## config.mk

```make
export PLATFORM = asap7
export DESIGN_NAME = multi_mode_game_ctrl_flat
export DESIGN_NICKNAME = d
export VERILOG_FILES = /design/src/rtl/multi_mode_game_ctrl_if.sv /design/src/rtl/multi_mode_game_ctrl.sv /design/src/flat_wrapper.sv
export SDC_FILE = /design/constraint.sdc
export NUM_CORES = 1
export LEC_CHECK = 0
export BUFFER_PORTS_ARGS = -buffer_cell BUFx2_ASAP7_75t_R
export CAP_MARGIN = 20
export CORE_UTILIZATION = 60
export CORNER = BC
export CTS_CLUSTER_SIZE = 10
export DETAILED_ROUTE_END_ITERATION = 10
export PLACE_DENSITY = 0.88
export SETUP_SLACK_MARGIN = 30.0
export SYNTH_ARGS = -nofsm -noshare
export SYNTH_HDL_FRONTEND = slang
export SYNTH_SLANG_ARGS = --single-unit
```

## constraint.sdc

```tcl
# times in ps, capacitances in fF
create_clock -name clk -period 500 [get_ports clk]
set_clock_uncertainty 10 [all_clocks]
set_input_delay 50 -clock clk [delete_from_list [all_inputs] [get_ports clk]]
set_output_delay 50 -clock clk [all_outputs]
set_load 10 [all_outputs]
```

## src/rtl/multi_mode_game_ctrl_if.sv

```systemverilog
// Bundle between the game referee and its host / multi-mode counter.
// The master side is the referee; the slave side is the host and the counter.
interface multi_mode_game_ctrl_if;
    logic       start;
    logic [1:0] cfg_mode;
    logic [4:0] cfg_init_val;
    logic       rotate;
    logic       winner;
    logic       loser;
    logic       gameover;
    logic [4:0] count;
    logic [1:0] mode;
    logic       init;
    logic [4:0] init_val;
    logic       ctr_clr;
    logic       busy;
    logic       done;
    logic [3:0] round;
    logic [7:0] win_total;
    logic [7:0] lose_total;
    logic [4:0] last_count;
    logic       timeout;

    modport master (
        input  start, cfg_mode, cfg_init_val, rotate, winner, loser, gameover, count,
        output mode, init, init_val, ctr_clr, busy, done, round,
               win_total, lose_total, last_count, timeout
    );

    modport slave (
        output start, cfg_mode, cfg_init_val, rotate, winner, loser, gameover, count,
        input  mode, init, init_val, ctr_clr, busy, done, round,
               win_total, lose_total, last_count, timeout
    );
endinterface

```

## src/rtl/multi_mode_game_ctrl.sv

```systemverilog
// Session referee for a multi-mode counter: clear, load, run and tally rounds.
// Outputs are registered from the next state; start is only seen in IDLE.
module multi_mode_game_ctrl #(
    parameter int INIT_CYCLES = 2,
    parameter int ROUNDS      = 4,
    parameter int TIMEOUT     = 1023
) (
    input  logic                        clk,
    input  logic                        rst,
    multi_mode_game_ctrl_if.master      bus
);
    typedef enum logic [2:0] {IDLE, CLR, LOAD, RUN, NEXT} state_t;

    localparam logic [3:0]  LAST_ROUND = 4'(ROUNDS - 1);
    localparam logic [3:0]  INIT_LAST  = 4'(INIT_CYCLES - 1);
    localparam logic [11:0] WD_LAST    = 12'(TIMEOUT - 1);

    state_t      state_q, state_d;
    logic [1:0]  mode_q, mode_d;
    logic [4:0]  init_val_q, init_val_d;
    logic        init_q, init_d;
    logic        ctr_clr_q, ctr_clr_d;
    logic        busy_q, busy_d;
    logic        done_q, done_d;
    logic [3:0]  round_q, round_d;
    logic [7:0]  win_total_q, win_total_d;
    logic [7:0]  lose_total_q, lose_total_d;
    logic [4:0]  last_count_q, last_count_d;
    logic        timeout_q, timeout_d;
    logic        win_prev_q, win_prev_d;
    logic        lose_prev_q, lose_prev_d;
    logic [3:0]  init_cnt_q, init_cnt_d;
    logic [11:0] wd_q, wd_d;
    logic        win_edge, lose_edge;

    always_ff @(posedge clk or posedge rst) begin
        if (rst) begin
            state_q      <= IDLE;
            mode_q       <= '0;
            init_val_q   <= '0;
            init_q       <= 1'b0;
            ctr_clr_q    <= 1'b0;
            busy_q       <= 1'b0;
            done_q       <= 1'b0;
            round_q      <= '0;
            win_total_q  <= '0;
            lose_total_q <= '0;
            last_count_q <= '0;
            timeout_q    <= 1'b0;
            win_prev_q   <= 1'b0;
            lose_prev_q  <= 1'b0;
            init_cnt_q   <= '0;
            wd_q         <= '0;
        end else begin
            state_q      <= state_d;
            mode_q       <= mode_d;
            init_val_q   <= init_val_d;
            init_q       <= init_d;
            ctr_clr_q    <= ctr_clr_d;
            busy_q       <= busy_d;
            done_q       <= done_d;
            round_q      <= round_d;
            win_total_q  <= win_total_d;
            lose_total_q <= lose_total_d;
            last_count_q <= last_count_d;
            timeout_q    <= timeout_d;
            win_prev_q   <= win_prev_d;
            lose_prev_q  <= lose_prev_d;
            init_cnt_q   <= init_cnt_d;
            wd_q         <= wd_d;
        end
    end

    always_comb begin
        state_d      = state_q;
        mode_d       = mode_q;
        init_val_d   = init_val_q;
        done_d       = 1'b0;
        round_d      = round_q;
        win_total_d  = win_total_q;
        lose_total_d = lose_total_q;
        last_count_d = last_count_q;
        timeout_d    = timeout_q;
        win_prev_d   = win_prev_q;
        lose_prev_d  = lose_prev_q;
        init_cnt_d   = init_cnt_q;
        wd_d         = wd_q;
        win_edge     = bus.winner & ~win_prev_q;
        lose_edge    = bus.loser & ~lose_prev_q;

        case (state_q)
            IDLE: begin
                if (bus.start) begin
                    mode_d       = bus.cfg_mode;
                    init_val_d   = bus.cfg_init_val;
                    round_d      = '0;
                    win_total_d  = '0;
                    lose_total_d = '0;
                    last_count_d = '0;
                    timeout_d    = 1'b0;
                    state_d      = CLR;
                end
            end
            CLR: begin
                // Prev levels cleared so a level already high at RUN entry counts.
                win_prev_d  = 1'b0;
                lose_prev_d = 1'b0;
                init_cnt_d  = '0;
                state_d     = LOAD;
            end
            LOAD: begin
                if (init_cnt_q == INIT_LAST) begin
                    wd_d    = '0;
                    state_d = RUN;
                end else begin
                    init_cnt_d = init_cnt_q + 4'd1;
                end
            end
            RUN: begin
                win_prev_d  = bus.winner;
                lose_prev_d = bus.loser;
                if (win_edge && (win_total_q != 8'hFF)) win_total_d = win_total_q + 8'd1;
                if (lose_edge && (lose_total_q != 8'hFF)) lose_total_d = lose_total_q + 8'd1;
                if (bus.gameover) begin
                    last_count_d = bus.count;
                    wd_d         = '0;
                    state_d      = NEXT;
                end else if (win_edge || lose_edge) begin
                    wd_d = '0;
                end else if (wd_q == WD_LAST) begin
                    timeout_d = 1'b1;
                    done_d    = 1'b1;
                    state_d   = IDLE;
                end else begin
                    wd_d = wd_q + 12'd1;
                end
            end
            NEXT: begin
                if (round_q == LAST_ROUND) begin
                    done_d  = 1'b1;
                    state_d = IDLE;
                end else begin
                    round_d = round_q + 4'd1;
                    if (bus.rotate) mode_d = mode_q + 2'd1;
                    state_d = CLR;
                end
            end
            default: state_d = IDLE;
        endcase

        ctr_clr_d = (state_d == CLR);
        init_d    = (state_d == LOAD);
        busy_d    = (state_d != IDLE);
    end

    assign bus.mode       = mode_q;
    assign bus.init       = init_q;
    assign bus.init_val   = init_val_q;
    assign bus.ctr_clr    = ctr_clr_q;
    assign bus.busy       = busy_q;
    assign bus.done       = done_q;
    assign bus.round      = round_q;
    assign bus.win_total  = win_total_q;
    assign bus.lose_total = lose_total_q;
    assign bus.last_count = last_count_q;
    assign bus.timeout    = timeout_q;
endmodule

```

## src/flat_wrapper.sv

```systemverilog
// flat-port wrapper written by rule: the top's interface ports become plain ports
module multi_mode_game_ctrl_flat 
#(
    parameter int INIT_CYCLES = 2,
    parameter int ROUNDS      = 4,
    parameter int TIMEOUT     = 1023
)
  (clk, rst, bus_start, bus_cfg_mode, bus_cfg_init_val, bus_rotate, bus_winner, bus_loser, bus_gameover, bus_count, bus_mode, bus_init, bus_init_val, bus_ctr_clr, bus_busy, bus_done, bus_round, bus_win_total, bus_lose_total, bus_last_count, bus_timeout);
  multi_mode_game_ctrl_if bus_i ();
  input  logic clk;
  input  logic rst;
  input wire logic [$bits(bus_i.start)-1:0] bus_start;
  input wire logic [$bits(bus_i.cfg_mode)-1:0] bus_cfg_mode;
  input wire logic [$bits(bus_i.cfg_init_val)-1:0] bus_cfg_init_val;
  input wire logic [$bits(bus_i.rotate)-1:0] bus_rotate;
  input wire logic [$bits(bus_i.winner)-1:0] bus_winner;
  input wire logic [$bits(bus_i.loser)-1:0] bus_loser;
  input wire logic [$bits(bus_i.gameover)-1:0] bus_gameover;
  input wire logic [$bits(bus_i.count)-1:0] bus_count;
  output wire logic [$bits(bus_i.mode)-1:0] bus_mode;
  output wire logic [$bits(bus_i.init)-1:0] bus_init;
  output wire logic [$bits(bus_i.init_val)-1:0] bus_init_val;
  output wire logic [$bits(bus_i.ctr_clr)-1:0] bus_ctr_clr;
  output wire logic [$bits(bus_i.busy)-1:0] bus_busy;
  output wire logic [$bits(bus_i.done)-1:0] bus_done;
  output wire logic [$bits(bus_i.round)-1:0] bus_round;
  output wire logic [$bits(bus_i.win_total)-1:0] bus_win_total;
  output wire logic [$bits(bus_i.lose_total)-1:0] bus_lose_total;
  output wire logic [$bits(bus_i.last_count)-1:0] bus_last_count;
  output wire logic [$bits(bus_i.timeout)-1:0] bus_timeout;
  assign bus_i.start = bus_start;
  assign bus_i.cfg_mode = bus_cfg_mode;
  assign bus_i.cfg_init_val = bus_cfg_init_val;
  assign bus_i.rotate = bus_rotate;
  assign bus_i.winner = bus_winner;
  assign bus_i.loser = bus_loser;
  assign bus_i.gameover = bus_gameover;
  assign bus_i.count = bus_count;
  assign bus_mode = bus_i.mode;
  assign bus_init = bus_i.init;
  assign bus_init_val = bus_i.init_val;
  assign bus_ctr_clr = bus_i.ctr_clr;
  assign bus_busy = bus_i.busy;
  assign bus_done = bus_i.done;
  assign bus_round = bus_i.round;
  assign bus_win_total = bus_i.win_total;
  assign bus_lose_total = bus_i.lose_total;
  assign bus_last_count = bus_i.last_count;
  assign bus_timeout = bus_i.timeout;
  multi_mode_game_ctrl #(.INIT_CYCLES(INIT_CYCLES), .ROUNDS(ROUNDS), .TIMEOUT(TIMEOUT)) u_core (.clk(clk), .rst(rst), .bus(bus_i));
endmodule
```

==> results of run 1 <==
-- cell usage in the layout, fill, tap and decap left out, types with 2 or more instances in the layout --
cell type | Yosys | final
OR4x2 | 2 | 2
AO21x1 | 19 | 19
BUFx12 | 0 | 3
OAI21x1 | 18 | 18
TIEHIx1 | 1 | 58
NOR2x1 | 13 | 13
OA211x2 | 3 | 3
OR5x1 | 4 | 4
OR4x1 | 9 | 9
AND3x1 | 12 | 12
OR3x4 | 2 | 2
OR3x1 | 21 | 21
XNOR2x2 | 3 | 3
BUFx2 | 6 | 65
AND2x2 | 12 | 12
OAI22x1 | 6 | 6
AO22x1 | 9 | 9
DFFASRHQNx1 | 58 | 58
AO32x1 | 6 | 6
AO221x1 | 3 | 3
AND4x1 | 5 | 5
OA21x2 | 18 | 18
AOI22x1 | 5 | 5
INVx1 | 60 | 60
OR2x2 | 13 | 13
AOI21x1 | 3 | 3
INVx3 | 0 | 3
NAND2x1 | 10 | 10
-- sequential cells by signal, summed over array words and instances, names as in the netlist --
signal	flops
u_core.bus.done	1
u_core.bus.round	4
u_core.init_cnt_q	4
u_core.bus.timeout	1
u_core.bus.init_val	5
u_core.bus.last_count	5
u_core.lose_prev_q	1
u_core.win_prev_q	1
u_core.wd_q	12
u_core.state_q	3
u_core.bus.mode	2
u_core.bus.busy	1
u_core.bus.init	1
u_core.bus.win_total	8
u_core.bus.lose_total	8
u_core.bus.ctr_clr	1
-- stage by stage --
| step | area [um^2] | worst slack, ps |
|---|---|---|
| floorplan | 49.8 | 268 |
| global placement | 54.6 | 231 |
| detailed placement | 54.6 | 228 |
| CTS | 56.3 | 225 |
| global route | 56.5 | 216 |
| finish | 56.5 | 222 |
-- Yosys cell counts, types with 2 or more instances --
cell type | instances | area share, %
OR3x4 | 2 | 0.56
NAND2x1 | 10 | 1.9
AND3x1 | 12 | 2.2
AOI22x1 | 5 | 1.5
BUFx3 | 6 | 1.1
AND4x1 | 5 | 1.1
AO22x1 | 9 | 2.5
AOI21x1 | 3 | 0.74
OA211x2 | 3 | 0.74
OAI21x1 | 18 | 4.4
AO221x1 | 3 | 0.93
INVx1 | 60 | 5.6
NOR2x1 | 13 | 2.4
XNOR2x2 | 3 | 1.0
OR5x1 | 4 | 0.99
OR4x1 | 9 | 1.9
OR3x1 | 21 | 3.9
BUFx2 | 6 | 0.93
OAI22x1 | 6 | 1.9
AND2x2 | 12 | 2.2
AO32x1 | 6 | 1.5
OR2x2 | 13 | 2.4
AO21x1 | 19 | 3.5
DFFASRHQNx1 | 58 | 47
OA21x2 | 18 | 3.9
OR4x2 | 2 | 0.49
-- worst paths after layout --
path	from	end	slack (ps)
worst max-delay path	u_core.state_q[1]	u_core.bus.lose_total[1]	222
worst min-delay path	bus_count[1]	u_core.bus.last_count[1]	7
worst max register to register	u_core.state_q[1]	u_core.bus.lose_total[1]	222
worst min register to register	u_core.bus.timeout	u_core.bus.timeout	29
max in group asynchronous	rst	u_core.wd_q[9]	367
min in group asynchronous	rst	u_core.bus.timeout	18
-- logic make-up after synthesis --
| family | after synthesis | share of synthesized area, % |
|---|---|---|
| flops | 58 | 46.5 |
| buf+inv | 74 | 8.02 |
| simple gates | 107 | 21.5 |
| compound gates | 93 | 22.6 |
| other cells | 1 | 0.0925 |
| xor+xnor | 4 | 1.36 |
-- power by group through the flow --
stage	combinational, W	clock, W	sequential, W
finish	0.000417	0.000135	0.000229
global route	0.000432	0.000142	0.000232
CTS	0.000416	0.000136	0.000229
detailed placement	0.000415	0	0.000233
global placement	0.000411	0	0.000232
floorplan	0.000377	0	0.000219
-- layout make-up --
| type | count | area share, % |
|---|---|---|
| flip-flops and latches | 58 | 38.9 |
| multi-input cells | 204 | 38.0 |
| repair buffers | 57 | 7.71 |
| inverters | 61 | 4.74 |
| tie cells | 58 | 4.49 |
| well taps | 64 | 3.30 |
| clock buffers | 13 | 2.53 |
| clock inverters | 3 | 0.387 |
-- per-layer routing --
| layer | wire length (um) | part of all wire [%] |
|---|---|---|
| M3 | 400 | 48 |
| M7 | 0 | 0 |
| M2 | 308 | 37 |
| M4 | 104 | 12 |
| M5 | 28 | 3.3 |
| M6 | 0 | 0 |
-- worst max-delay path, stage by stage (launching register included) --
cell and delay, ps:
DFFASRHQNx1 64, INVx2 22, AND3x1 65, NAND3x1 52, AO32x1 40, OA21x2 17
==> results.md, run 1 <==
* Die ar. at 118 um^2
* IO Count at 56
* Pleak at roughly 27 nW
* M3 GRT Util at 16.5%
* Pre-antenna DRT Iters at 4
* Horiz. Die Dim at 10.9 um
* Yosys cell types at 37
* Wire length per cell at 1.62 um
* CP Capture Type: flip-flop
* DRT antenna net count at 0
* Switching power at 0.000380 W
* Vias at between 3,000 and 4,000
* TritonCTS clock tree: done
* # rows at 32
* CP Max Fanout at 16
* First-pass GRT wire length at 1440 um
* FFs w/ async S/R, synth at 100%
* Post-cts hold buffer count at 0
* H-tree depth at 3
* Final worst-path cycle share at 55.6%
* Vias in the first global route at approximately 3,300
* P per Cell Area at 13,800 nW/um^2
* Post-Syn Instances at 337
* Grt M4 use at 2.67%
* Worst vdd ir at approximately 0.0037 V
* CTS resizes at 0
* Area Overhead vs Synth at 19.6%
* Root buf cell: BUFx2
* # fillers at about 380
* Relative slew margins at 60.3%
* M2 Usage GRT at between 20 and 25%
* Warnings from Yosys at 1
* Max Root-Sink Buffers at 2
* P_int at 0.000400 W
* Main synth FF type: DFFASRHQNx1
* Final nets at 468
* DRT iter0 DRCs at 94
* Via density per instance at 6.87
* Min Hold Slack at just over 7 ps
* DRC at 0
* Total power at 0.000781 W
* Total CTS buffers at 9
* GPL Wtd Cong at 0.558
* #FFs+latches synth at 58
* Status: finished, final reports clean
* Clock Power Share at 17.2%
* Reg2reg path depth at 5
* Hold Crit Class: input pin to flip-flop
* Slew Viols, Final at 0
* CP arrival at 309 ps
* Worst slew pin tran at 127 ps
* Endpoints failing setup at 0
* Share of cells above drive strength 1 at between 20% and 30%
* Max Cap Viol at 0
* Sum Neg Setup Slack at 0 ps
* Grt ovf at 0
* Post-Route WL at 841 um
* Multi-input logic area at 21.5 um^2
* PortBufs at 55
* Largest net degree at the start of global routing at 37
* Hold Path Cell Cnt at 2
* WS Path Type: flip-flop to flip-flop
* Vert. Die Dim at roughly 11 um
* CP startpoint kind: flip-flop
* Area occupied by registers at 22.0 um^2
* Skew-Pair Late Insertion Delay at 44 ps
* Initial Util at 62.2%
* Fin. Hold Viols at 0
* Layout Utilization at 74.3%
* Final Critical Period at 278 ps
* Non-Filler Instances at 518
* Fmax achieved at between 3000 and 4000 MHz
* Busiest metal layer after global routing: M2
* Postcts setup bufs at 0
* Register area share after synthesis at 46.5%
* Worst-path clk slew at 22 ps
* Flop pwr share at 29.3%
* Unrepaired setup endpoints after global routing: false
* Post-DP HPWL at 633 um
* Total track usage at 9.06%
* Switching share of power at 48.7%
* Post-Syn Area at about 47 um^2
* Post-Synthesis Mean Instance Area at 0.140 um^2
* Core area at 76.0 um^2
* Clock sink total at just under 60
* # diodes at 0
* CP Data Required Time at ~530 ps
* Comb pwr share at 53.4%
* Cell count after placement at 501
No activity file was read; power rests on OpenSTA's default activity.
==> run 2: changes to the inputs <==
CORE_UTILIZATION = 58   (was 60)
PLACE_DENSITY = 0.85   (was 0.88)
clock period = 260 ps   (was 500 ps; I/O delays follow)
==> results.md, run 2 (synthesis results as in run 1) <==
* M3 WL at 477 um (was 400 um)
* Root buf cell: BUFx2 (unchanged)
* Wire length per cell at 1.65 um (was 1.62 um)
* Fin. Hold Viols at 0 (unchanged)
* H-tree depth at 3 (unchanged)
* P_int at 0.000789 W (was 0.000400 W)
* CP Data Required Time at 283 ps (was 531 ps)
* Multi-input logic area at 22.0 um^2 (was 21.5 um^2)
* Number of flip-flops under the largest register name at 12 (unchanged)
* Final Critical Period at 229 ps (was 278 ps)
* CP Capture Type: flip-flop (unchanged)
* First-pass GRT wire length at 1480 um (was 1440 um)
* Pre-antenna DRT Iters at 4 (unchanged)
* DRC at 0 (unchanged)
* M4 Wirelength at 108 um (was 104 um)
* CP startpoint kind: flip-flop (unchanged)
* Die ar. at 122 um^2 (was 118 um^2)
* Hold Crit Class: input pin to flip-flop (unchanged)
* M2 WL at 322 um (was 308 um)
* Total CTS buffers at 9 (unchanged)
* IO Count at 56 (unchanged)
* Max Cap Viol at 0 (unchanged)
* Worst-path clk slew at 24 ps (was 22 ps)
* Slowest stage delay, CP at 52 ps (was 65 ps)
* Pleak at 30.7 nW (was 26.6 nW)
* Horiz. Die Dim at 11.0 um (was 10.9 um)
* Share of cells above drive strength 1 at 36.6% (was 29.1%)
* Switching share of power at 49.6% (was 48.7%)
* Non-Filler Instances at 566 (was 518)
* Relative slew margins at 52.7% (was 60.3%)
* Skew-Pair Late Insertion Delay at 46 ps (was 44 ps)
* Slew Viols, Final at 0 (unchanged)
* Sum Neg Setup Slack at 0 ps (unchanged)
* Cell count after placement at 513 (was 501)
* Clock sink total at 58 (unchanged)
* Final nets at 514 (was 468)
* Status: finished, final reports clean (unchanged)
* Crit path max-delay family: simple AND/OR/NAND/NOR gates (unchanged)
* Grt ovf at 0 (unchanged)
* WS Path Type: flip-flop to flip-flop (unchanged)
* Total track usage at 9.18% (was 9.06%)
* P per Cell Area at 25,900 nW/um^2 (was 13,800 nW/um^2)
* Final worst-path cycle share at 88.2% (was 55.6%)
* Switching power at 0.000776 W (was 0.000380 W)
* PortBufs at 55 (unchanged)
* # rows at 33 (was 32)
* Largest net degree at the start of global routing at 59 (was 37)
* # diodes at 0 (unchanged)
* Initial Util at 59.2% (was 62.2%)
* GPL Wtd Cong at 0.568 (was 0.558)
* Buf/Inv on CP at 0 (was 1)
* Crit-path slowest cell: DFFASRHQNx1 (was AND3x1)
* Layout Utilization at 75.7% (was 74.3%)
* DRT antenna net count at 0 (unchanged)
* TritonCTS clock tree: done (unchanged)
* Flop pwr share at 27.1% (was 29.3%)
* Worst slew pin tran at 151 ps (was 127 ps)
* Via density per instance at 6.70 (was 6.87)
* DRT iter0 DRCs at 45 (was 94)
* Core area at 79.9 um^2 (was 76.0 um^2)
* Vias at 3,792 (was 3,561)
* Vias in the first global route at 3,439 (was 3,251)
* Crit-path cells: OR4x2 -> OR5x2 -> NAND3x2 -> AO221x1 -> OA21x2 (was INVx2 -> AND3x1 -> NAND3x1 -> AO32x1 -> OA21x2)
* CP arrival at 252 ps (was 309 ps)
* Comb pwr share at 57.6% (was 53.4%)
* Worst vdd ir at 0.00876 V (was 0.00375 V)
* Area Overhead vs Synth at 27.9% (was 19.6%)
* Largest Register: u_core.wd_q (unchanged)
* Area occupied by registers at 22.0 um^2 (unchanged)
* Commonest non-fill, non-tap cell in the layout: BUFx2 (unchanged)
* Post-Route WL at 933 um (was 841 um)
* Vert. Die Dim at 11.0 um (was 10.9 um)
* Endpoints failing setup at 0 (unchanged)
* CP Max Fanout at 8 (was 16)
* Max Root-Sink Buffers at 2 (unchanged)
* # fillers at 374 (was 381)
* Post-DP HPWL at 650 um (was 633 um)
* Unrepaired setup endpoints after global routing: true (was false)
* Most frequent cells in the layout: BUFx2 (85), INVx1 (60), DFFASRHQNx1 (58), TIEHIx1 (58), BUFx3 (25) (was BUFx2 (65), INVx1 (60), DFFASRHQNx1 (58), TIEHIx1 (58), OR3x1 (21))
* Fmax achieved at 4360 MHz (was 3590 MHz)
* Clock Power Share at 15.3% (was 17.2%)
## run 2: cell types whose count changed in the layout (fill, tap and decap cells not counted), sizes merged
| cell | change |
|---|---|
| NAND3 | +1 |
| INV | +2 |
| BUF | +43 |
## run 2: final timing paths
| path | from | endpoint | slack, ps | cells past startpoint |
|---|---|---|---|---|
| worst min-delay path | bus_gameover | u_core.bus.timeout | 4 | 4 |
| worst max-delay path | u_core.bus.win_total[3] | u_core.bus.win_total[6] | 31 | 5 |
| worst max register to register | u_core.bus.win_total[3] | u_core.bus.win_total[6] | 31 | 5 |
| min in group asynchronous | rst | u_core.bus.init_val[1] | 8 | 4 |
| max in group asynchronous | rst | u_core.init_cnt_q[2] | 186 | 4 |
| worst min register to register | u_core.bus.timeout | u_core.bus.timeout | 29 | 1 |
## run 2: power by group through the flow
stage / registers (W) / logic [W] / clock network [W]
after floorplan: 0.000421 / 0.000724 / 0
after global placement: 0.000431 / 0.000840 / 0
after detailed placement: 0.000433 / 0.000848 / 0
after CTS: 0.000424 / 0.000867 / 0.000239
after global routing: 0.000429 / 0.000928 / 0.000251
final: 0.000424 / 0.000901 / 0.000240
## run 2: stage by stage
step / area [um^2] / worst slack, ps / total power [W] / hold slack (ps)
after CTS: 58.9 / 27.0 / 0.00153 / 3.69
after detailed placement: 55.6 / 26.2 / 0.00128 / 29.2
after global placement: 55.6 / 29.3 / 0.00127 / 28.3
after floorplan: 49.8 / 32.9 / 0.00115 / 19.8
final: 60.5 / 30.6 / 0.00156 / 3.70
after global routing: 60.5 / 27.2 / 0.00161 / 2.04
## run 2: what timing repair did
action | 4_1_cts | 5_1_grt
setup buffers | 4 | 11
hold endpoints to repair | 17 | 1
pin swaps | 1 | 4
endpoints found under the setup margin | 8 | 20
cloned | 0 | 1
resized for setup | 0 | 7
hold buffers | 20 | 1
## run 2: area by class of cell
type	count	share of cell area [%]
clock buffers	11	1.76
clock inverters	5	0.723
inverters	61	4.44
multi-input cells	205	36.4
flip-flops and latches	58	36.4
well taps	66	3.18
tie cells	58	4.20
repair buffers	102	13.0
## run 2: worst register-to-register path, delay by kind of cell, from the launching register on
family / cells / stage delay, ps
AOI/OAI and AO/OA: 2 / 40
and+or+nand+nor: 3 / 116
DFF: 1 / 52
## run 2: per-layer routing
metal / global-route usage [%] / vias up / part of all wire [%]
M2: 19.9 / 2072 / 35
M7: 0 / - / 0
M5: 2.97 / 0 / 2.8
M6: 0 / 0 / 0
M4: 2.63 / 37 / 12
M3: 19.3 / 265 / 51
M1: - / 1418 / -
==> run 3: changes to the inputs <==
CORE_ASPECT_RATIO = 0.75   (was default)
==> results.md, run 3 (synthesis results as in run 1) <==
* Final Critical Period at 225 ps (was 229 ps)
* DRC at 0 (unchanged)
* Final setup margin at 35.4 ps (was 30.6 ps)
* Initial Util at 60.3% (was 59.2%)
* WS Path Type: flip-flop to flip-flop (unchanged)
* Vias in the first global route at 3,358 (was 3,439)
* Sum Neg Setup Slack at 0 ps (unchanged)
* Grt M4 use at 3.38% (was 2.63%)
* Core area at 78.4 um^2 (was 79.9 um^2)
* Pre-antenna DRT Iters at 4 (unchanged)
* Slowest stage delay, CP at 53 ps (was 52 ps)
* Slew Viols, Final at 0 (unchanged)
* Clock sink total at 58 (unchanged)
* Min Hold Slack at 3.89 ps (was 3.70 ps)
* Post-DP HPWL at 657 um (was 650 um)
* Total CTS buffers at 9 (unchanged)
* Switching power at 0.000779 W (was 0.000776 W)
* Fmax achieved at 4450 MHz (was 4360 MHz)
* Most frequent cells in the layout: BUFx2 (86), INVx1 (59), DFFASRHQNx1 (58), TIEHIx1 (58), BUFx3 (23) (was BUFx2 (85), INVx1 (60), DFFASRHQNx1 (58), TIEHIx1 (58), BUFx3 (25))
* Number of flip-flops under the largest register name at 12 (unchanged)
* # rows at 28 (was 33)
* Hold Path Cell Cnt at 3 (was 4)
* Status: finished, final reports clean (unchanged)
* Skew-Pair Late Insertion Delay at 46 ps (about the same)
* Area Overhead vs Synth at 26.4% (was 27.9%)
* Buf/Inv on CP at 1 (was 0)
* Total track usage at 9.46% (was 9.18%)
* Commonest non-fill, non-tap cell in the layout: BUFx2 (unchanged)
* # diodes at 0 (unchanged)
* Worst path depth at 6 (was 5)
* IO Count at 56 (unchanged)
* Pre-CTS setup slack at 12.0 ps (was 26.2 ps)
* Flop pwr share at 27.4% (was 27.1%)
* CP startpoint kind: flip-flop (unchanged)
* Via density per instance at 6.62 (was 6.70)
* Vert. Die Dim at 9.82 um (was 11.0 um)
* Die ar. at 122 um^2 (about the same)
* Clock Power Share at 13.7% (was 15.3%)
* Crit-path slowest cell: DFFASRHQNx1 (unchanged)
* Reg2reg path depth at 6 (was 5)
* GPL Wtd Cong at 0.563 (was 0.568)
* First-pass GRT wire length at 1510 um (was 1480 um)
* M3 GRT Util at 18.3% (was 19.3%)
* Switching share of power at 50.6% (was 49.6%)
* M2 Usage GRT at 22.5% (was 19.9%)
* Relative slew margins at 63.7% (was 52.7%)
* Wire length per cell at 1.67 um (was 1.65 um)
* DRT antenna net count at 0 (unchanged)
* Root buf cell: BUFx2 (unchanged)
* Hold Crit Class: input pin to flip-flop (unchanged)
* Horiz. Die Dim at 12.4 um (was 11.0 um)
* Max Root-Sink Buffers at 2 (unchanged)
* DRT iter0 DRCs at 125 (was 45)
* P per Cell Area at 25,700 nW/um^2 (was 25,900 nW/um^2)
* Endpoints failing setup at 0 (unchanged)
* Comb pwr share at 58.9% (was 57.6%)
* CP Capture Type: flip-flop (unchanged)
* Grt ovf at 0 (unchanged)
* P_int at 0.000759 W (was 0.000789 W)
* Crit-path cells: OR4x1 -> OR5x1 -> OA21x2 -> BUFx4f -> OA22x2 -> AOI21x1 (was OR4x2 -> OR5x2 -> NAND3x2 -> AO221x1 -> OA21x2)
* Worst slew pin tran at 116 ps (was 151 ps)
* Pleak at 30.1 nW (was 30.7 nW)
* Worst-path clk slew at 26 ps (was 24 ps)
* PortBufs at 55 (unchanged)
* Max Cap Viol at 0 (unchanged)
* Final worst-path cycle share at 86.4% (was 88.2%)
* Share of cells above drive strength 1 at 36.2% (was 36.6%)
* Fin. Hold Viols at 0 (unchanged)
* Busiest metal layer after global routing: M2 (unchanged)
* TritonCTS clock tree: done (unchanged)
* Unrepaired setup endpoints after global routing: false (was true)
* CP Data Required Time at 282 ps (was 283 ps)
* Post-Route WL at 930 um (was 933 um)
* CP Max Fanout at 7 (was 8)
* Post-route cell area at 59.8 um^2 (was 60.5 um^2)
* Placed cell area at 55.1 um^2 (was 55.6 um^2)
* Crit path max-delay family: simple AND/OR/NAND/NOR gates (unchanged)
* CP arrival at 246 ps (was 252 ps)
* Largest net degree at the start of global routing at 41 (was 59)
* Vias at 3,678 (was 3,792)
* Final nets at 514 (unchanged)
* Worst vdd ir at 0.0115 V (was 0.00876 V)
* H-tree depth at 3 (unchanged)
* Largest Register: u_core.wd_q (unchanged)
run 3: per-layer routing:
layer,vias to the layer above,wire (um),share of wire (%)
M7,-,0,0
M6,0,0,0
M5,0,25,2.7
M4,33,112,12
M3,261,450,48
M2,1966,342,37
M1,1418,-,-
run 3: power by group through the flow:
stage	clock, W	sequential, W	combinational (W)
finish	0.000211	0.000421	0.000906
global route	0.000224	0.000425	0.000935
CTS	0.000214	0.000421	0.000875
detailed placement	0	0.000440	0.000832
global placement	0	0.000438	0.000827
floorplan	0	0.000421	0.000724
run 3: metrics by stage:
step	std cells	total power, W	utilization [%]
3_5_place_dp	500	0.00127	70.3
2_1_floorplan	394	0.00115	-
5_1_grt	556	0.00158	76.3
4_1_cts	548	0.00151	75.2
3_3_place_gp	500	0.00126	70.3
6_report	556	0.00154	76.3
run 3: worst paths after layout:
kind / slack, ps / from / to
worst max-delay path: 35 / u_core.wd_q[3] / u_core.wd_q[4]
worst max register to register: 35 / u_core.wd_q[3] / u_core.wd_q[4]
worst min register to register: 32 / u_core.bus.lose_total[5] / u_core.bus.lose_total[5]
min in group asynchronous: 5 / rst / u_core.bus.last_count[4]
max in group asynchronous: 160 / rst / u_core.wd_q[7]
worst min-delay path: 4 / bus_rotate / u_core.bus.mode[1]
run 3: final cells by class:
cell class / instances / area [um^2]
clock buffer: 9 / 0.656
clock inverter: 7 / 0.627
fill: 378 / 18.6
inverter: 61 / 2.70
multi-input combinational: 204 / 21.6
sequential: 58 / 22.0
tap: 56 / 1.63
tie: 58 / 2.54
timing repair buffer: 103 / 8.03
run 3: timing repair:
item                       in CTS  in global routing
resized for setup               1                  6
hold endpoints to repair       35                  0
setup endpoints to repair      19                 11
cloned                          0                  0
setup buffers                  10                  8
pin swaps                       1                  2
hold buffers                   22                  0
run 3: tightest hold or removal path, cell delays in order:
cell and delay, ps:
BUFx2 11, AO21x1 20, AO22x1 17
